--- src/rtl/clk_div_ctrl_if.sv ---
// Configuration handshake and divided-clock outputs of clk_div_ctrl.
// master = control side issuing configurations, slave = the controller itself.
interface clk_div_ctrl_if #(
    parameter int unsigned WIDTH = 32
);
    logic             cfg_valid;
    logic             cfg_ready;
    logic [WIDTH-1:0] cfg_div;
    logic             cfg_en;
    logic             clk_div;
    logic             tick;
    logic             busy;
    logic             cfg_err;

    modport master (
        output cfg_valid, cfg_div, cfg_en,
        input  cfg_ready, clk_div, tick, busy, cfg_err
    );

    modport slave (
        input  cfg_valid, cfg_div, cfg_en,
        output cfg_ready, clk_div, tick, busy, cfg_err
    );
endinterface

--- src/rtl/clk_div_ctrl.sv ---
// Run-time clock-divider controller: divisor/enable changes take effect only at
// full-period boundaries. Optional macro CLK_DIV_CTRL_ERR_EN rejects cfg_div==0.
module clk_div_ctrl #(
    parameter int unsigned WIDTH       = 32,
    parameter int unsigned DEFAULT_DIV = 25_000_000
) (
    input logic           clk,
    input logic           rst,
    clk_div_ctrl_if.slave ctrl
);
    localparam logic [WIDTH-1:0] RESET_DIV = WIDTH'(DEFAULT_DIV);
    localparam logic [WIDTH-1:0] ONE       = WIDTH'(1);

    typedef enum logic [1:0] {
        IDLE = 2'd0,
        RUN  = 2'd1,
        PEND = 2'd2
    } state_t;

    state_t           state, state_d;
    logic [WIDTH-1:0] count, count_d;
    logic [WIDTH-1:0] div, div_d;
    logic [WIDTH-1:0] div_next, div_next_d;
    logic             en_next, en_next_d;
    logic             clk_div_r, clk_div_d;
    logic             tick_r, tick_d;
    logic             err_r, err_d;

    logic             transfer;
    logic             accept;
    logic             cfg_zero;
    logic [WIDTH-1:0] cfg_div_eff;
    logic             wrap;

    always_ff @(posedge clk or posedge rst) begin
        if (rst) begin
            state     <= IDLE;
            count     <= '0;
            div       <= RESET_DIV;
            div_next  <= RESET_DIV;
            en_next   <= 1'b0;
            clk_div_r <= 1'b0;
            tick_r    <= 1'b0;
            err_r     <= 1'b0;
        end else begin
            state     <= state_d;
            count     <= count_d;
            div       <= div_d;
            div_next  <= div_next_d;
            en_next   <= en_next_d;
            clk_div_r <= clk_div_d;
            tick_r    <= tick_d;
            err_r     <= err_d;
        end
    end

    always_comb begin
        transfer = ctrl.cfg_valid && (state != PEND);
        cfg_zero = (ctrl.cfg_div == '0);
`ifdef CLK_DIV_CTRL_ERR_EN
        cfg_div_eff = ctrl.cfg_div;
        accept      = transfer && !cfg_zero;
        err_d       = transfer && cfg_zero;
`else
        cfg_div_eff = cfg_zero ? ONE : ctrl.cfg_div;
        accept      = transfer;
        err_d       = 1'b0;
`endif
        wrap = (count == (div - ONE));

        state_d    = state;
        count_d    = count;
        div_d      = div;
        div_next_d = div_next;
        en_next_d  = en_next;
        clk_div_d  = clk_div_r;
        tick_d     = 1'b0;

        case (state)
            IDLE: begin
                count_d   = '0;
                clk_div_d = 1'b0;
                if (accept) begin
                    div_d = cfg_div_eff;
                    if (ctrl.cfg_en) begin
                        state_d = RUN;
                    end
                end
            end

            RUN, PEND: begin
                if (wrap) begin
                    count_d   = '0;
                    clk_div_d = ~clk_div_r;
                    tick_d    = 1'b1;
                end else begin
                    count_d = count + ONE;
                end

                // A request accepted on a boundary still waits for the next 1->0 edge,
                // because the PEND check below only runs once state is already PEND.
                if (state == RUN) begin
                    if (accept) begin
                        div_next_d = cfg_div_eff;
                        en_next_d  = ctrl.cfg_en;
                        state_d    = PEND;
                    end
                end else if (wrap && clk_div_r) begin
                    div_d   = div_next;
                    state_d = en_next ? RUN : IDLE;
                end
            end

            default: begin
                state_d   = IDLE;
                count_d   = '0;
                clk_div_d = 1'b0;
            end
        endcase
    end

    assign ctrl.cfg_ready = (state != PEND);
    assign ctrl.busy      = (state != IDLE);
    assign ctrl.clk_div   = clk_div_r;
    assign ctrl.tick      = tick_r;
    assign ctrl.cfg_err   = err_r;
endmodule

--- src/flat_wrapper.sv ---
// flat-port wrapper written by rule: the top's interface ports become plain ports
module clk_div_ctrl_flat 
#(
    parameter int unsigned WIDTH       = 32,
    parameter int unsigned DEFAULT_DIV = 25_000_000
)
  (clk, rst, ctrl_cfg_valid, ctrl_cfg_div, ctrl_cfg_en, ctrl_cfg_ready, ctrl_clk_div, ctrl_tick, ctrl_busy, ctrl_cfg_err);
  clk_div_ctrl_if #(.WIDTH(WIDTH)) ctrl_i ();
  input logic clk;
  input logic rst;
  input wire logic [$bits(ctrl_i.cfg_valid)-1:0] ctrl_cfg_valid;
  input wire logic [$bits(ctrl_i.cfg_div)-1:0] ctrl_cfg_div;
  input wire logic [$bits(ctrl_i.cfg_en)-1:0] ctrl_cfg_en;
  output wire logic [$bits(ctrl_i.cfg_ready)-1:0] ctrl_cfg_ready;
  output wire logic [$bits(ctrl_i.clk_div)-1:0] ctrl_clk_div;
  output wire logic [$bits(ctrl_i.tick)-1:0] ctrl_tick;
  output wire logic [$bits(ctrl_i.busy)-1:0] ctrl_busy;
  output wire logic [$bits(ctrl_i.cfg_err)-1:0] ctrl_cfg_err;
  assign ctrl_i.cfg_valid = ctrl_cfg_valid;
  assign ctrl_i.cfg_div = ctrl_cfg_div;
  assign ctrl_i.cfg_en = ctrl_cfg_en;
  assign ctrl_cfg_ready = ctrl_i.cfg_ready;
  assign ctrl_clk_div = ctrl_i.clk_div;
  assign ctrl_tick = ctrl_i.tick;
  assign ctrl_busy = ctrl_i.busy;
  assign ctrl_cfg_err = ctrl_i.cfg_err;
  clk_div_ctrl #(.WIDTH(WIDTH), .DEFAULT_DIV(DEFAULT_DIV)) u_core (.clk(clk), .rst(rst), .ctrl(ctrl_i));
endmodule
--- config.mk ---
export PLATFORM = ihp-sg13g2
export DESIGN_NAME = clk_div_ctrl_flat
export DESIGN_NICKNAME = d
export VERILOG_FILES = /design/src/rtl/clk_div_ctrl_if.sv /design/src/rtl/clk_div_ctrl.sv /design/src/flat_wrapper.sv
export SDC_FILE = /design/constraint.sdc
export NUM_CORES = 1
export LEC_CHECK = 0
export ABC_AREA = 1
export BUFFER_PORTS_ARGS = -buffer_cell sg13g2_buf_2
export CAP_MARGIN = 20
export CORE_MARGIN = 25
export CORE_UTILIZATION = 60
export CTS_CLUSTER_SIZE = 5
export DETAILED_ROUTE_END_ITERATION = 8
export HOLD_SLACK_MARGIN = 0.06
export PLACE_DENSITY_LB_ADDON = 0.2
export SYNTH_ARGS = -nofsm -noshare
export SYNTH_HDL_FRONTEND = slang
export SYNTH_SLANG_ARGS = --single-unit
--- constraint.sdc ---
create_clock -name clk -period 3.4 [get_ports clk]
set_input_delay 0.85 -clock clk [delete_from_list [all_inputs] [get_ports clk]]
set_output_delay 0.85 -clock clk [all_outputs]
set_load 0.03 [all_outputs]
# --- Word level (Yosys, flattened, before mapping) ---
# Index checks and enable logic that the tools add are counted.
totals:
  elab_cells: 49
  inputBits: 36
  output_inout_bits: 5
  reg_bits: 101
classes:
  n_mux: 18
  addsub: 2
  n_eq_ne: 11
  reduce_logical: 10
  bitwise_logic: 1
op_table:
  columns: ["cell", "count"]
  rows:
  - ["$mux 32", 6]
  - ["$pmux 32 s2", 1]
  - ["$add 32x1->32 const B", 1]
  - ["$eq 32x32->1", 1]
  - ["$logic_not 32->1", 1]
  - ["$sub 32x1->32 const B", 1]
  - ["$mux 2", 5]
  - ["$reduce_and 4->1", 2]
  - ["$ne 2x1->1 const B", 3]
  - ["$ne 2x2->1 const B", 3]
  - ["$mux 1", 5]
  - ["$pmux 2 s2", 1]
  - ["$reduce_bool 2->1", 2]
  - ["$ne 3x1->1 const B", 1]
  - ["$ne 3x2->1 const B", 1]
  - ["$reduce_and 3->1", 1]
  - ["$eq 2x1->1 const B", 1]
  - ["$eq 2x2->1 const B", 1]
  - ["$logic_and 1x1->1", 2]
  - ["$logic_not 2->1", 1]
  - ["$reduce_or 2->1", 1]
  - ["$not 1->1", 1]

# --- Longest topological paths before layout ---
# Gate-level depths: netlist (run 1).
logic_depth:
  ltp_word: 6
  ltp_mapped: 36
  depth_no_buf: 36

# --- Worst setup path before layout (run 1) ---
# OpenSTA, ideal clock, no wires.
synth_timing:
  kind: "reg-to-reg"
  start: "reg u_core.div[0]"
  end: "reg u_core.div[0]"
  stages_incl_launch_ff: 27
  setup_slack_ns: 0.386
  n_path_buf: 3
  setup_ns: 0.117
  t_arrival_ns: 2.897
  synth_period_minus_slack_ns: 3.014
  required_time_ns: 3.283
  path_cell_list: "dfrbpq_1 -> nor2_2 -> nand4_1 -> nor3_2 -> nand4_1 -> nor3_2 -> nand4_1 -> nor3_2 -> nand4_1 -> nor3_2 -> nand4_1 -> nor3_2 -> nand3_1 -> nor2_2 -> nand2b_2 -> nand2_1 -> nand2_1 -> nand2_1 -> nand4_1 -> nand2_2 -> buf_8 -> nand3_1 -> buf_4 -> inv_8 -> buf_16 -> nand2_2 -> nand2_1"
synth_via:
  elab_chain_cells: 5
synth_rtl:
  columns: ["item", "line_no", "rtl"]
  rows:
  - ["start, declared", "clk_div_ctrl.sv:22", "logic [WIDTH-1:0] div, div_d;"]
  - ["start signal, assigned", "clk_div_ctrl.sv:48", "div <= div_d;"]
  - ["$sub 32x1->32", "clk_div_ctrl.sv:69", "wrap = (count == (div - ONE));"]
  - ["$eq 32x32->1", "clk_div_ctrl.sv:69", null]
  - ["$logic_and 1x1->1", "clk_div_ctrl.sv:108", "end else if (wrap && clk_div_r) begin"]
  - ["$ne 2x1->1 (no source line)", null, null]
  - ["$reduce_and 4->1 (no source line)", null, null]
# No other way between the ends.
# A chain may end at the register's enable or synchronous reset.

# --- Worst setup path after layout (run 1) ---
layout_timing:
  start: "reg u_core.div[1]"
  end: "reg u_core.div[13]"
# Same word-level chain as after synthesis.

==> metrics.txt, run 1 <==
status=finished, violations left; violated checks=fanout limit; Worst Skew=about 0.0075 ns; setup TNS=0 ns; clk slew on worst S/H paths=0.04 ns; critical path data arrival time=3.59 ns; CTS root buffer=buf_4; H-tree level count=4; unique cell type count in the Yosys netlist=28; vias in the first global route=4864; Leak=376 nW; CTS tree=built; core area=16800 µm²; Period minus WS final=3.37 ns; die area=32900 µm²; Final Hold Fails=0; most frequent CP cell=nand4_1; slowest cell on the critical path=dfrbpq_2; Mapped Area=10400 µm²; most common cell after layout, fill and taps aside=nand2_1; hold buffers post-CTS=0; Area Growth Syn to Fin=14.3%; num tapcells=0; drt first-iter violations=222; Flop pwr share=0.508; CTS max path bufs=2; Metal4 Resource Use GR=0.000671; syn_area_per_cell=roughly 14 µm²; die width=181 µm; register bit total from synthesis=101; Post-DP Area=roughly 11000 µm²; # fillers=815; port buffer count=39; Yosys warnings=1; drt pass-1 iters=4; Power Internal=approximately 3.2 mW; # setup viols final=0; largest area contributor in the netlist=dfrbpq_1; Seq/Total Area, Yosys=0.478; hold slack=about 0.28 ns; clock latency on the worst-skew pair=around 0.34 ns; GR Overflow Total=0; RSZ-0062 raised after global routing=yes; layout cell share with drive strength beyond 1=0.174; ant diodes=0; CP delay by family, top=simple AND/OR/NAND/NOR gates; Inserted Clock Buffers=17; routed vias/inst=5.65; initial antenna violation count=0; Post-route DRC=0; maximum number of pins on one net before global-route repair=17; Worst path max stage delay=0.20 ns; Critical Path RT=3.62 ns; Synth top area share=0.478; Top Usage Layer GRT=Metal2; crit path max fanout=8; Post-Route WL=about 18 mm; most frequent cells in the layout=nand2_1 (188), dfrbpq_1 (96), inv_1 (94), nor2_1 (80), buf_1 (77); Site Rows=34; initial core utilization=0.617; Setup Crit Path Kind=flip-flop to flip-flop; Vias=4965; fin. max-slew vios=0; Tot GR Track Use=0.0713; cells after synthesis=747; crit share post-route=0.990; type of origin of the critical path=flip-flop; GP Congestion=0.510; antenna-violating nets left=0; Max VDD drop=4.29 mV; global-route wire length before repair=28.2 mm; Slew headroom=0.899; Overall Power=4.61 mW; Power Density=389 nW/µm²; Sink Count=~100; sw power=1.38 mW; worst-margin pin slew=0.254 ns; HPWL Detailed=13.6 mm; CP Capture Type=flip-flop; Buf/Inv on CP=5; Comb pwr share=0.350; Net Count, Synth=783; Max-Cap Viols=0; Metal3 Usage GRT=0.113; worst hold path class=flip-flop to flip-flop; Final nets=905; max-fanout violation count=1; drt wl/cell=20.4 µm; Metal2 GRT Util=0.179; Top-Level Pins=41; Area contributors post-synth=dfrbpq_1 (48%), nand2_1 (14%), nor2_1 (6.3%); DIE HEIGHT=181 µm; Clk pwr share=0.143; Achievable Freq=0.297 GHz; Final Cell Area=11800 µm²; Sw Ratio=0.300
==> metrics by stage <==
step	utilization	std cells	setup WS (ns)
floorplan	-	747	0.386
global placement	0.642	816	0.116
detailed placement	0.642	816	-0.196
CTS	0.673	853	0.00630
global route	0.706	878	-0.174
finish	0.706	878	0.0324
==> logic make-up after synthesis <==
group	count (synthesis)	share of synthesized area
compound gates	73	0.0648
xor+xnor	21	0.0294
buf+inv	114	0.0816
flops	101	0.478
other cells	1	0.000701
simple gates	437	0.346
==> final cells by class <==
type	instances	area, µm²	area share
tie	1	7.26	0.000613
clock buffer	17	392	0.0331
timing repair buffer	130	1250	0.106
inverter	87	508	0.0429
clock inverter	11	59.9	0.00506
multi-input combinational	531	4660	0.394
sequential	101	4960	0.419
==> state kept, by name, indices dropped and copies added, names as in the netlist <==
name                 flops
u_core.ctrl.tick         1
u_core.state             2
u_core.div              32
u_core.div_next         32
u_core.ctrl.clk_div      1
u_core.en_next           1
u_core.count            32
==> worst paths after layout <==
kind	to	from	slack, ns	cells after the start
min in group asynchronous	u_core.div[21]	rst	0.84	2
setup reg to reg	u_core.div[13]	u_core.div[1]	0.03	25
hold reg to reg	u_core.count[0]	u_core.count[0]	0.28	1
max in group asynchronous	u_core.div[30]	rst	1.73	5
hold / removal	u_core.count[0]	u_core.count[0]	0.28	1
setup / recovery	u_core.div[13]	u_core.div[1]	0.03	25
==> synthesized netlist by cell type <==
cell type,number
a21o_1,2
a21oi_1,35
a22oi_1,1
buf_1,19
buf_16,3
buf_4,4
buf_8,1
dfrbpq_1,101
inv_1,84
inv_2,2
inv_8,1
nand2_1,203
nand2_2,35
nand2b_1,7
nand2b_2,1
nand3_1,34
nand3b_1,1
nand4_1,9
nor2_1,90
nor2_2,6
nor2b_1,4
nor3_1,36
nor3_2,5
nor4_1,6
o21ai_1,35
tielo,1
xnor2_1,17
xor2_1,4
==> routing by layer <==
| metal | routed length [µm] | share of wire | vias up |
|---|---|---|---|
| Metal5 | 0 | 0 | - |
| Metal3 | 7560 | 0.42 | 101 |
| Metal4 | 496 | 0.028 | 0 |
| Metal1 | - | - | 2685 |
| Metal2 | 9860 | 0.55 | 2179 |
==> worst register-to-register path, stage by stage (launching register included) <==
cell and delay [ns]:
dfrbpq_2 0.20, nor2_2 0.08, nand4_1 0.14, nor3_2 0.15
nand4_1 0.17, nor3_2 0.15, nand4_1 0.17, nor3_2 0.15
nand4_1 0.13, buf_1 0.11, nor3_2 0.13, nand4_1 0.19
nor3_2 0.15, buf_1 0.10, nand4_1 0.17, nand2_1 0.10
nand3_1 0.08, nand2_1 0.05, nand4_1 0.18, nand2_2 0.12
nand3_1 0.18, buf_8 0.15, inv_16 0.05, buf_16 0.08
nand2_2 0.05, nand2_2 0.03
==> what timing repair did <==
| action | CTS | global route |
|---|---|---|
| gates resized for setup | 1 | 66 |
| setup endpoints to repair | 54 | 65 |
| setup buffers | 9 | 25 |
| pin swaps | 5 | 23 |
==> power groups by stage <==
stage               Clock [mW]  Combinational, mW  Sequential [mW]
floorplan                    0               1.14             2.30
global placement             0               1.28             2.34
detailed placement           0               1.32             2.35
CTS                      0.669               1.33             2.33
global route             0.712               1.79             2.37
finish                   0.658               1.61             2.34
Note: power is estimated with default switching activity, not from simulation.
==> inputs of run 2 (changes only) <==
--- a/config.mk
+++ b/config.mk
@@ -9,7 +9,8 @@
 export BUFFER_PORTS_ARGS = -buffer_cell sg13g2_buf_2
 export CAP_MARGIN = 20
 export CORE_MARGIN = 25
-export CORE_UTILIZATION = 60
+export CORE_UTILIZATION = 61
+export CTS_CLUSTER_DIAMETER = 120
 export CTS_CLUSTER_SIZE = 5
 export DETAILED_ROUTE_END_ITERATION = 8
 export HOLD_SLACK_MARGIN = 0.06
==> constraint.sdc (replaced) <==
create_clock -name clk -period 4 [get_ports clk]
set_input_delay 1 -clock clk [delete_from_list [all_inputs] [get_ports clk]]
set_output_delay 1 -clock clk [all_outputs]
set_load 0.03 [all_outputs]
==> run 2 against run 1 <==
The run still ends with fanout limit unresolved. Combinational power decreased by 30%. Core utilization fell by 3.4 points. Sequential share of layout area increased by 2.3 points. Clock skew shrank 0.0022 ns. Register-to-register slack better by 0.37 ns. Global-route usage rose by 0.085 points. Clock-buffer cell count stayed put. Wire length down 5.6%.
==> metrics.txt, run 2 (synthesis gave the netlist of run 1 again) <==
status=finished, violations left; violated checks=fanout limit; R2R Path Start=u_core.div[0]; hold slack=0.296 ns (+0.0157 ns); drt pass-1 iters=5 (+1); Area Growth Syn to Fin=8.06%; routed vias/inst=5.75 (+1.6%); Post-route DRC=0 (unchanged); slowest cell on the critical path=nand4_1; ant diodes=0 (unchanged); Top Registers=u_core.count: 32 flops, u_core.div: 32 flops, u_core.div_next: 32 flops; drt wl/cell=20.2 µm (-1.2%); # fillers=875 (+7.4%); hold buffers post-CTS=0 (unchanged); Achievable Freq=0.278 GHz (-6.4%); Register-to-Register Path Depth=25 (unchanged); Sw Ratio=0.302 (+0.00183); RSZ-0062 raised after global routing=no; crit path max fanout=8 (unchanged); most frequent CP cell=nand4_1; GR Overflow Total=0 (unchanged); Flop pwr share=0.541 (+0.033); global-route wire length before repair=28.4 mm (+0.82%); CTS tree=built; Inserted Clock Buffers=17 (unchanged); most frequent cells in the layout=nand2_1 (203), dfrbpq_1 (101), inv_1 (95), nor2_1 (90), buf_1 (51); Final nets=866 (-4.3%); R2R Path End=u_core.div[17]; antenna-violating nets left=0 (unchanged); CTS root buffer=buf_4; Comb pwr share=0.306 (-0.044); Power Density=327 nW/µm² (-16%); R2R Setup Slk=0.40 ns (+0.37 ns); Worst Skew=0.00530 ns (-0.00224 ns); Site Rows=34 (unchanged); Top-Level Pins=41 (unchanged); clock latency on the worst-skew pair=0.34 ns (about the same); Multi-input gate area=4560 µm² (-2.3%); Final Cell Area=11200 µm² (-5.5%); CP Capture Type=flip-flop; initial antenna violation count=0 (unchanged); FF/Latch Area=4950 µm² (-0.18%); Critical Path RT=4.22 ns (+0.60 ns); fin. max-slew vios=0 (unchanged); layout cell share with drive strength beyond 1=0.128 (-0.0467); Power Internal=2.56 mW (-21%); setup TNS=0 ns (unchanged); initial core utilization=0.622 (+0.00457); max-fanout violation count=1 (unchanged); num tapcells=0 (unchanged); Tot GR Track Use=0.0722 (+0.000850); Slew headroom=0.896 (-0.00268); Final Hold Fails=0 (unchanged); hold depth=2 (+1); # setup viols final=0 (unchanged); Post-DP Area=10700 µm² (-0.59%); Max-Cap Viols=0 (unchanged); Period minus WS final=3.60 ns (+0.230 ns); Leak=387 nW (+3.0%); worst-margin pin slew=0.261 ns (+0.00672 ns); die area=32500 µm² (-1.2%); Post-Route WL=16.9 mm (-5.6%); sw power=1.11 mW (-20%); drt first-iter violations=353 (+59%); worst hold path class=flip-flop to flip-flop; die width=180 µm (-0.60%); crit share post-route=0.899 (-0.0910); H-tree level count=4 (unchanged); most common cell after layout, fill and taps aside=nand2_1; CP Launch Point=u_core.div[0]; CTS max path bufs=2 (unchanged); DIE HEIGHT=180 µm (-0.60%); Setup Crit Path Kind=flip-flop to flip-flop; type of origin of the critical path=flip-flop; maximum number of pins on one net before global-route repair=17 (unchanged); core area=16700 µm² (-0.74%); Clk pwr share=0.153 (+0.010); Worst path max stage delay=0.25 ns (+0.05 ns); port buffer count=39 (unchanged); Vias=4821 (-2.9%); critical path data arrival time=3.82 ns (+0.23 ns); Max VDD drop=6.86 mV (+60%); Sink Count=101 (unchanged); clk slew on worst S/H paths=0.04 ns (about the same); end of the critical path=u_core.div[17]; HPWL Detailed=13.7 mm (+0.56%); vias in the first global route=4837 (-0.56%); GP Congestion=0.522 (+2.4%)
[run 2: changes by cell type in the layout (fill, tap and decap cells not counted), moves of 4 or more]
cell / previous run / this run
buf_1: 77 / 51
buf_16: 4 / 0
buf_2: 43 / 39
buf_8: 20 / 16
dfrbpq_1: 96 / 101
dfrbpq_2: 5 / 0
nand2_1: 188 / 203
nand2_2: 50 / 35
nor2_1: 80 / 90
nor2_2: 16 / 6
[run 2: area by class of cell]
cell class              count  area share
flip-flops and latches    101       0.442
multi-input cells         531       0.407
repair buffers             91      0.0660
inverters                  87      0.0438
clock buffers              17      0.0350
clock inverters            11     0.00535
tie cells                   1    0.000649
[run 2: repair_timing]
item,CTS,global route
endpoints found under the hold margin,0,0
setup endpoints to repair,0,31
setup buffers,0,3
resized for setup,0,0
[run 2: metrics by stage]
step           setup slack [ns]  power (mW)  instances  utilization
3_5_place_dp              0.231        3.11        808        0.643
5_1_grt                  0.0282        3.91        839        0.672
4_1_cts                   0.216        3.67        836        0.670
6_report                  0.402        3.66        839        0.672
3_3_place_gp              0.396        3.05        808        0.643
2_1_floorplan             0.986        2.92        747            -
[run 2: worst min path at each step]
stage                                    from                   to  slack [ns]
final                     u_core.div_next[30]  u_core.div_next[30]        0.30
after global routing      u_core.div_next[11]  u_core.div_next[11]        0.31
after floorplan               u_core.count[0]      u_core.count[0]        0.26
after global placement        u_core.count[0]      u_core.count[0]        0.27
after CTS                 u_core.div_next[16]  u_core.div_next[16]        0.30
after detailed placement  u_core.div_next[16]  u_core.div_next[16]        0.28
[run 2: worst max-delay path: cells and delay by family, from the launching register on]
family        cells  cell delay (ns)
buf+inv           3             0.40
flops             1             0.21
simple gates     22             2.88
[run 2: power by group through the flow]
stage	sequential, mW	combinational [mW]	clock, mW
6_report	1.98	1.12	0.560
5_1_grt	2.01	1.29	0.610
4_1_cts	1.98	1.12	0.572
3_5_place_dp	2.00	1.11	0
3_3_place_gp	1.99	1.07	0
2_1_floorplan	1.95	0.972	0
[run 2: per-layer routing]
layer   GRT usage  wire length (µm)  vias up  share of wire
Metal5          0                 0        -              0
Metal4          0               478        0          0.028
Metal3      0.114              7350      111           0.43
Metal2      0.183              9090     2110           0.54
Metal1          -                 -     2600              -
==> inputs of run 3 (changes only) <==
--- a/config.mk
+++ b/config.mk
@@ -10,7 +10,8 @@
 export CAP_MARGIN = 20
 export CORE_MARGIN = 25
 export CORE_UTILIZATION = 61
-export CTS_CLUSTER_DIAMETER = 120
+export CTS_BUF_LIST = sg13g2_buf_4 sg13g2_buf_8 sg13g2_buf_16
+export CTS_CLUSTER_DIAMETER = 60
 export CTS_CLUSTER_SIZE = 5
 export DETAILED_ROUTE_END_ITERATION = 8
 export HOLD_SLACK_MARGIN = 0.06
==> run 3 against run 2 <==
The flow still finishes with violations (fanout limit). Register-to-register slack got worse by 0.06 ns. Sequential share of layout area down 1.4 points. Wire length is 1.7% higher. Flip-flop and latch count did not move. Cell count increased by 0.12%. Sequential power hardly changed. Combinational power is essentially flat. Worst setup slack worse by 0.056 ns. Largest cell class unchanged. Highest routed layer unchanged.
==> metrics.txt, run 3 (synthesis gave the netlist of run 1 again) <==
status=finished, violations left; violated checks=fanout limit; worst hold path class=flip-flop to flip-flop; antenna-violating nets left=0 (unchanged); setup TNS=0 ns (unchanged); Inst Count DP=808 (unchanged); clock latency on the worst-skew pair=0.45 ns (+0.11 ns); Max-Cap Viols=0 (unchanged); Post-Route WL=17.2 mm (+1.7%); hold buffers post-CTS=0 (unchanged); DIE HEIGHT=180 µm (unchanged); drt pass-1 iters=4 (-1); vias in the first global route=4883 (+0.95%); Leak=380 nW (-1.7%); Site Rows=34 (unchanged); CP Capture Type=flip-flop; layout cell share with drive strength beyond 1=0.127 (-0.000152); type of origin of the critical path=flip-flop; # fillers=826 (-5.6%); Inserted Clock Buffers=17 (unchanged); GP Congestion=0.522 (unchanged); die area=32500 µm² (unchanged); Vias=4865 (+0.91%); RSZ-0062 raised after global routing=no; Worst Skew=0.00365 ns (-0.00166 ns); # setup viols final=0 (unchanged); Top Registers=u_core.count: 32 flops, u_core.div: 32 flops, u_core.div_next: 32 flops; Area Growth Syn to Fin=11.5%; clk slew on worst S/H paths=0.04 ns (about the same); Tot GR Track Use=0.0733 (+0.00113); initial core utilization=0.622 (unchanged); die width=180 µm (unchanged); global-route wire length before repair=29.0 mm (+2.1%); Final nets=867 (+0.12%); initial antenna violation count=0 (unchanged); num tapcells=0 (unchanged); CTS max path bufs=2 (unchanged); most common cell after layout, fill and taps aside=nand2_1; GR Overflow Total=0 (unchanged); Critical Path RT=4.34 ns (+0.12 ns); drt wl/cell=20.5 µm (+1.6%); max-fanout violation count=1 (unchanged); Post-route DRC=0 (unchanged); HPWL Detailed=13.7 mm (unchanged); H-tree level count=4 (unchanged); Period minus WS final=3.65 ns (+0.0561 ns); port buffer count=39 (unchanged); crit share post-route=0.913 (+0.0140); drt first-iter violations=319 (-9.6%); CTS tree=built; Sink Count=101 (unchanged); Final Hold Fails=0 (unchanged); Power Density=349 nW/µm² (+6.6%); maximum number of pins on one net before global-route repair=17 (unchanged); ant diodes=0 (unchanged); Max VDD drop=8.36 mV (+22%); CTS root buffer=buf_4; fin. max-slew vios=0 (unchanged); crit path max fanout=7 (-1); fin cells=840 (+0.12%); core area=16700 µm² (unchanged); Top-Level Pins=41 (unchanged); routed vias/inst=5.79 (+0.79%); worst-margin pin slew=0.326 ns (+0.0649 ns); Achievable Freq=0.274 GHz (-1.5%); most frequent cells in the layout=nand2_1 (203), dfrbpq_1 (101), inv_1 (95), nor2_1 (90), buf_1 (52); Slew headroom=0.870 (-0.0259); Setup Crit Path Kind=flip-flop to flip-flop; critical path data arrival time=3.99 ns (+0.17 ns)
==> run 3: cell count changes in the layout (fill, tap and decap cells not counted), sizes merged <==
cell	previous run	this run
buf	108	109
==> run 3: timing repair <==
action / in CTS / in global routing
endpoints found under the setup margin: 0 / 31
setup buffers: 0 / 4
gates resized for setup: 0 / 0
hold endpoints to repair: 0 / 0
==> run 3: stage by stage <==
stage | worst slack, ns | cell area (µm²) | hold WS, ns | utilization | total power, mW
after detailed placement | 0.231 | 10700 | 0.285 | 0.643 | 3.11
after floorplan | 0.986 | 10400 | 0.259 | - | 2.92
final | 0.346 | 11500 | 0.295 | 0.693 | 4.03
after global routing | 0.000365 | 11500 | 0.309 | 0.693 | 4.28
after global placement | 0.396 | 10700 | 0.275 | 0.643 | 3.05
after CTS | 0.185 | 11500 | 0.296 | 0.691 | 4.04
==> run 3: final cells by class <==
cell class | count | area [µm²] | share of cell area
timing repair buffer | 92 | 746 | 0.0646
inverter | 87 | 490 | 0.0424
sequential | 101 | 4950 | 0.429
clock buffer | 17 | 740 | 0.0641
tie | 1 | 7.26 | 0.000629
multi-input combinational | 531 | 4560 | 0.395
clock inverter | 11 | 59.9 | 0.00519
==> run 3: final timing paths <==
path,cells past startpoint,endpoint,slack [ns],start
max,25,u_core.div[10],0.35,u_core.div[0]
min,2,u_core.div_next[30],0.29,u_core.div_next[30]
max reg2reg,25,u_core.div[10],0.35,u_core.div[0]
min reg2reg,2,u_core.div_next[30],0.29,u_core.div_next[30]
max in group asynchronous,6,u_core.div_next[4],2.17,rst
min in group asynchronous,2,u_core.count[17],0.87,rst
==> run 3: where the power goes <==
part | switching (mW) | internal (mW)
Clock | 0.297 | 0.618
Combinational | 0.719 | 0.414
Sequential | 0.149 | 1.83
==> run 3: layer usage <==
metal   GRT usage  routed length, µm  up-vias  part of all wire
Metal1          -                  -     2608                 -
Metal4          0                620        0             0.036
Metal3      0.115               7380      104              0.43
Metal5          0                  0        -                 0
Metal2      0.186               9210     2153              0.53
==> run 3: worst max-delay path: stages (launching register included) <==
cell and delay (ns):
dfrbpq_1 0.21, nor2_2 0.11, nand4_1 0.21, nor3_2 0.14, nand4_1 0.19, nor3_2 0.13, nand4_1 0.20, nor3_2 0.19
nand4_1 0.22, nor3_2 0.15, nand4_1 0.26, nor3_2 0.14, nand3_1 0.20, nor2_2 0.09, nand2b_2 0.07, nand2_1 0.04
nand2_1 0.05, nand2_1 0.03, nand4_1 0.17, nand2_2 0.10, nand3_1 0.09, buf_4 0.11, buf_1 0.13, buf_1 0.16
nand2_1 0.08, nand2_1 0.05
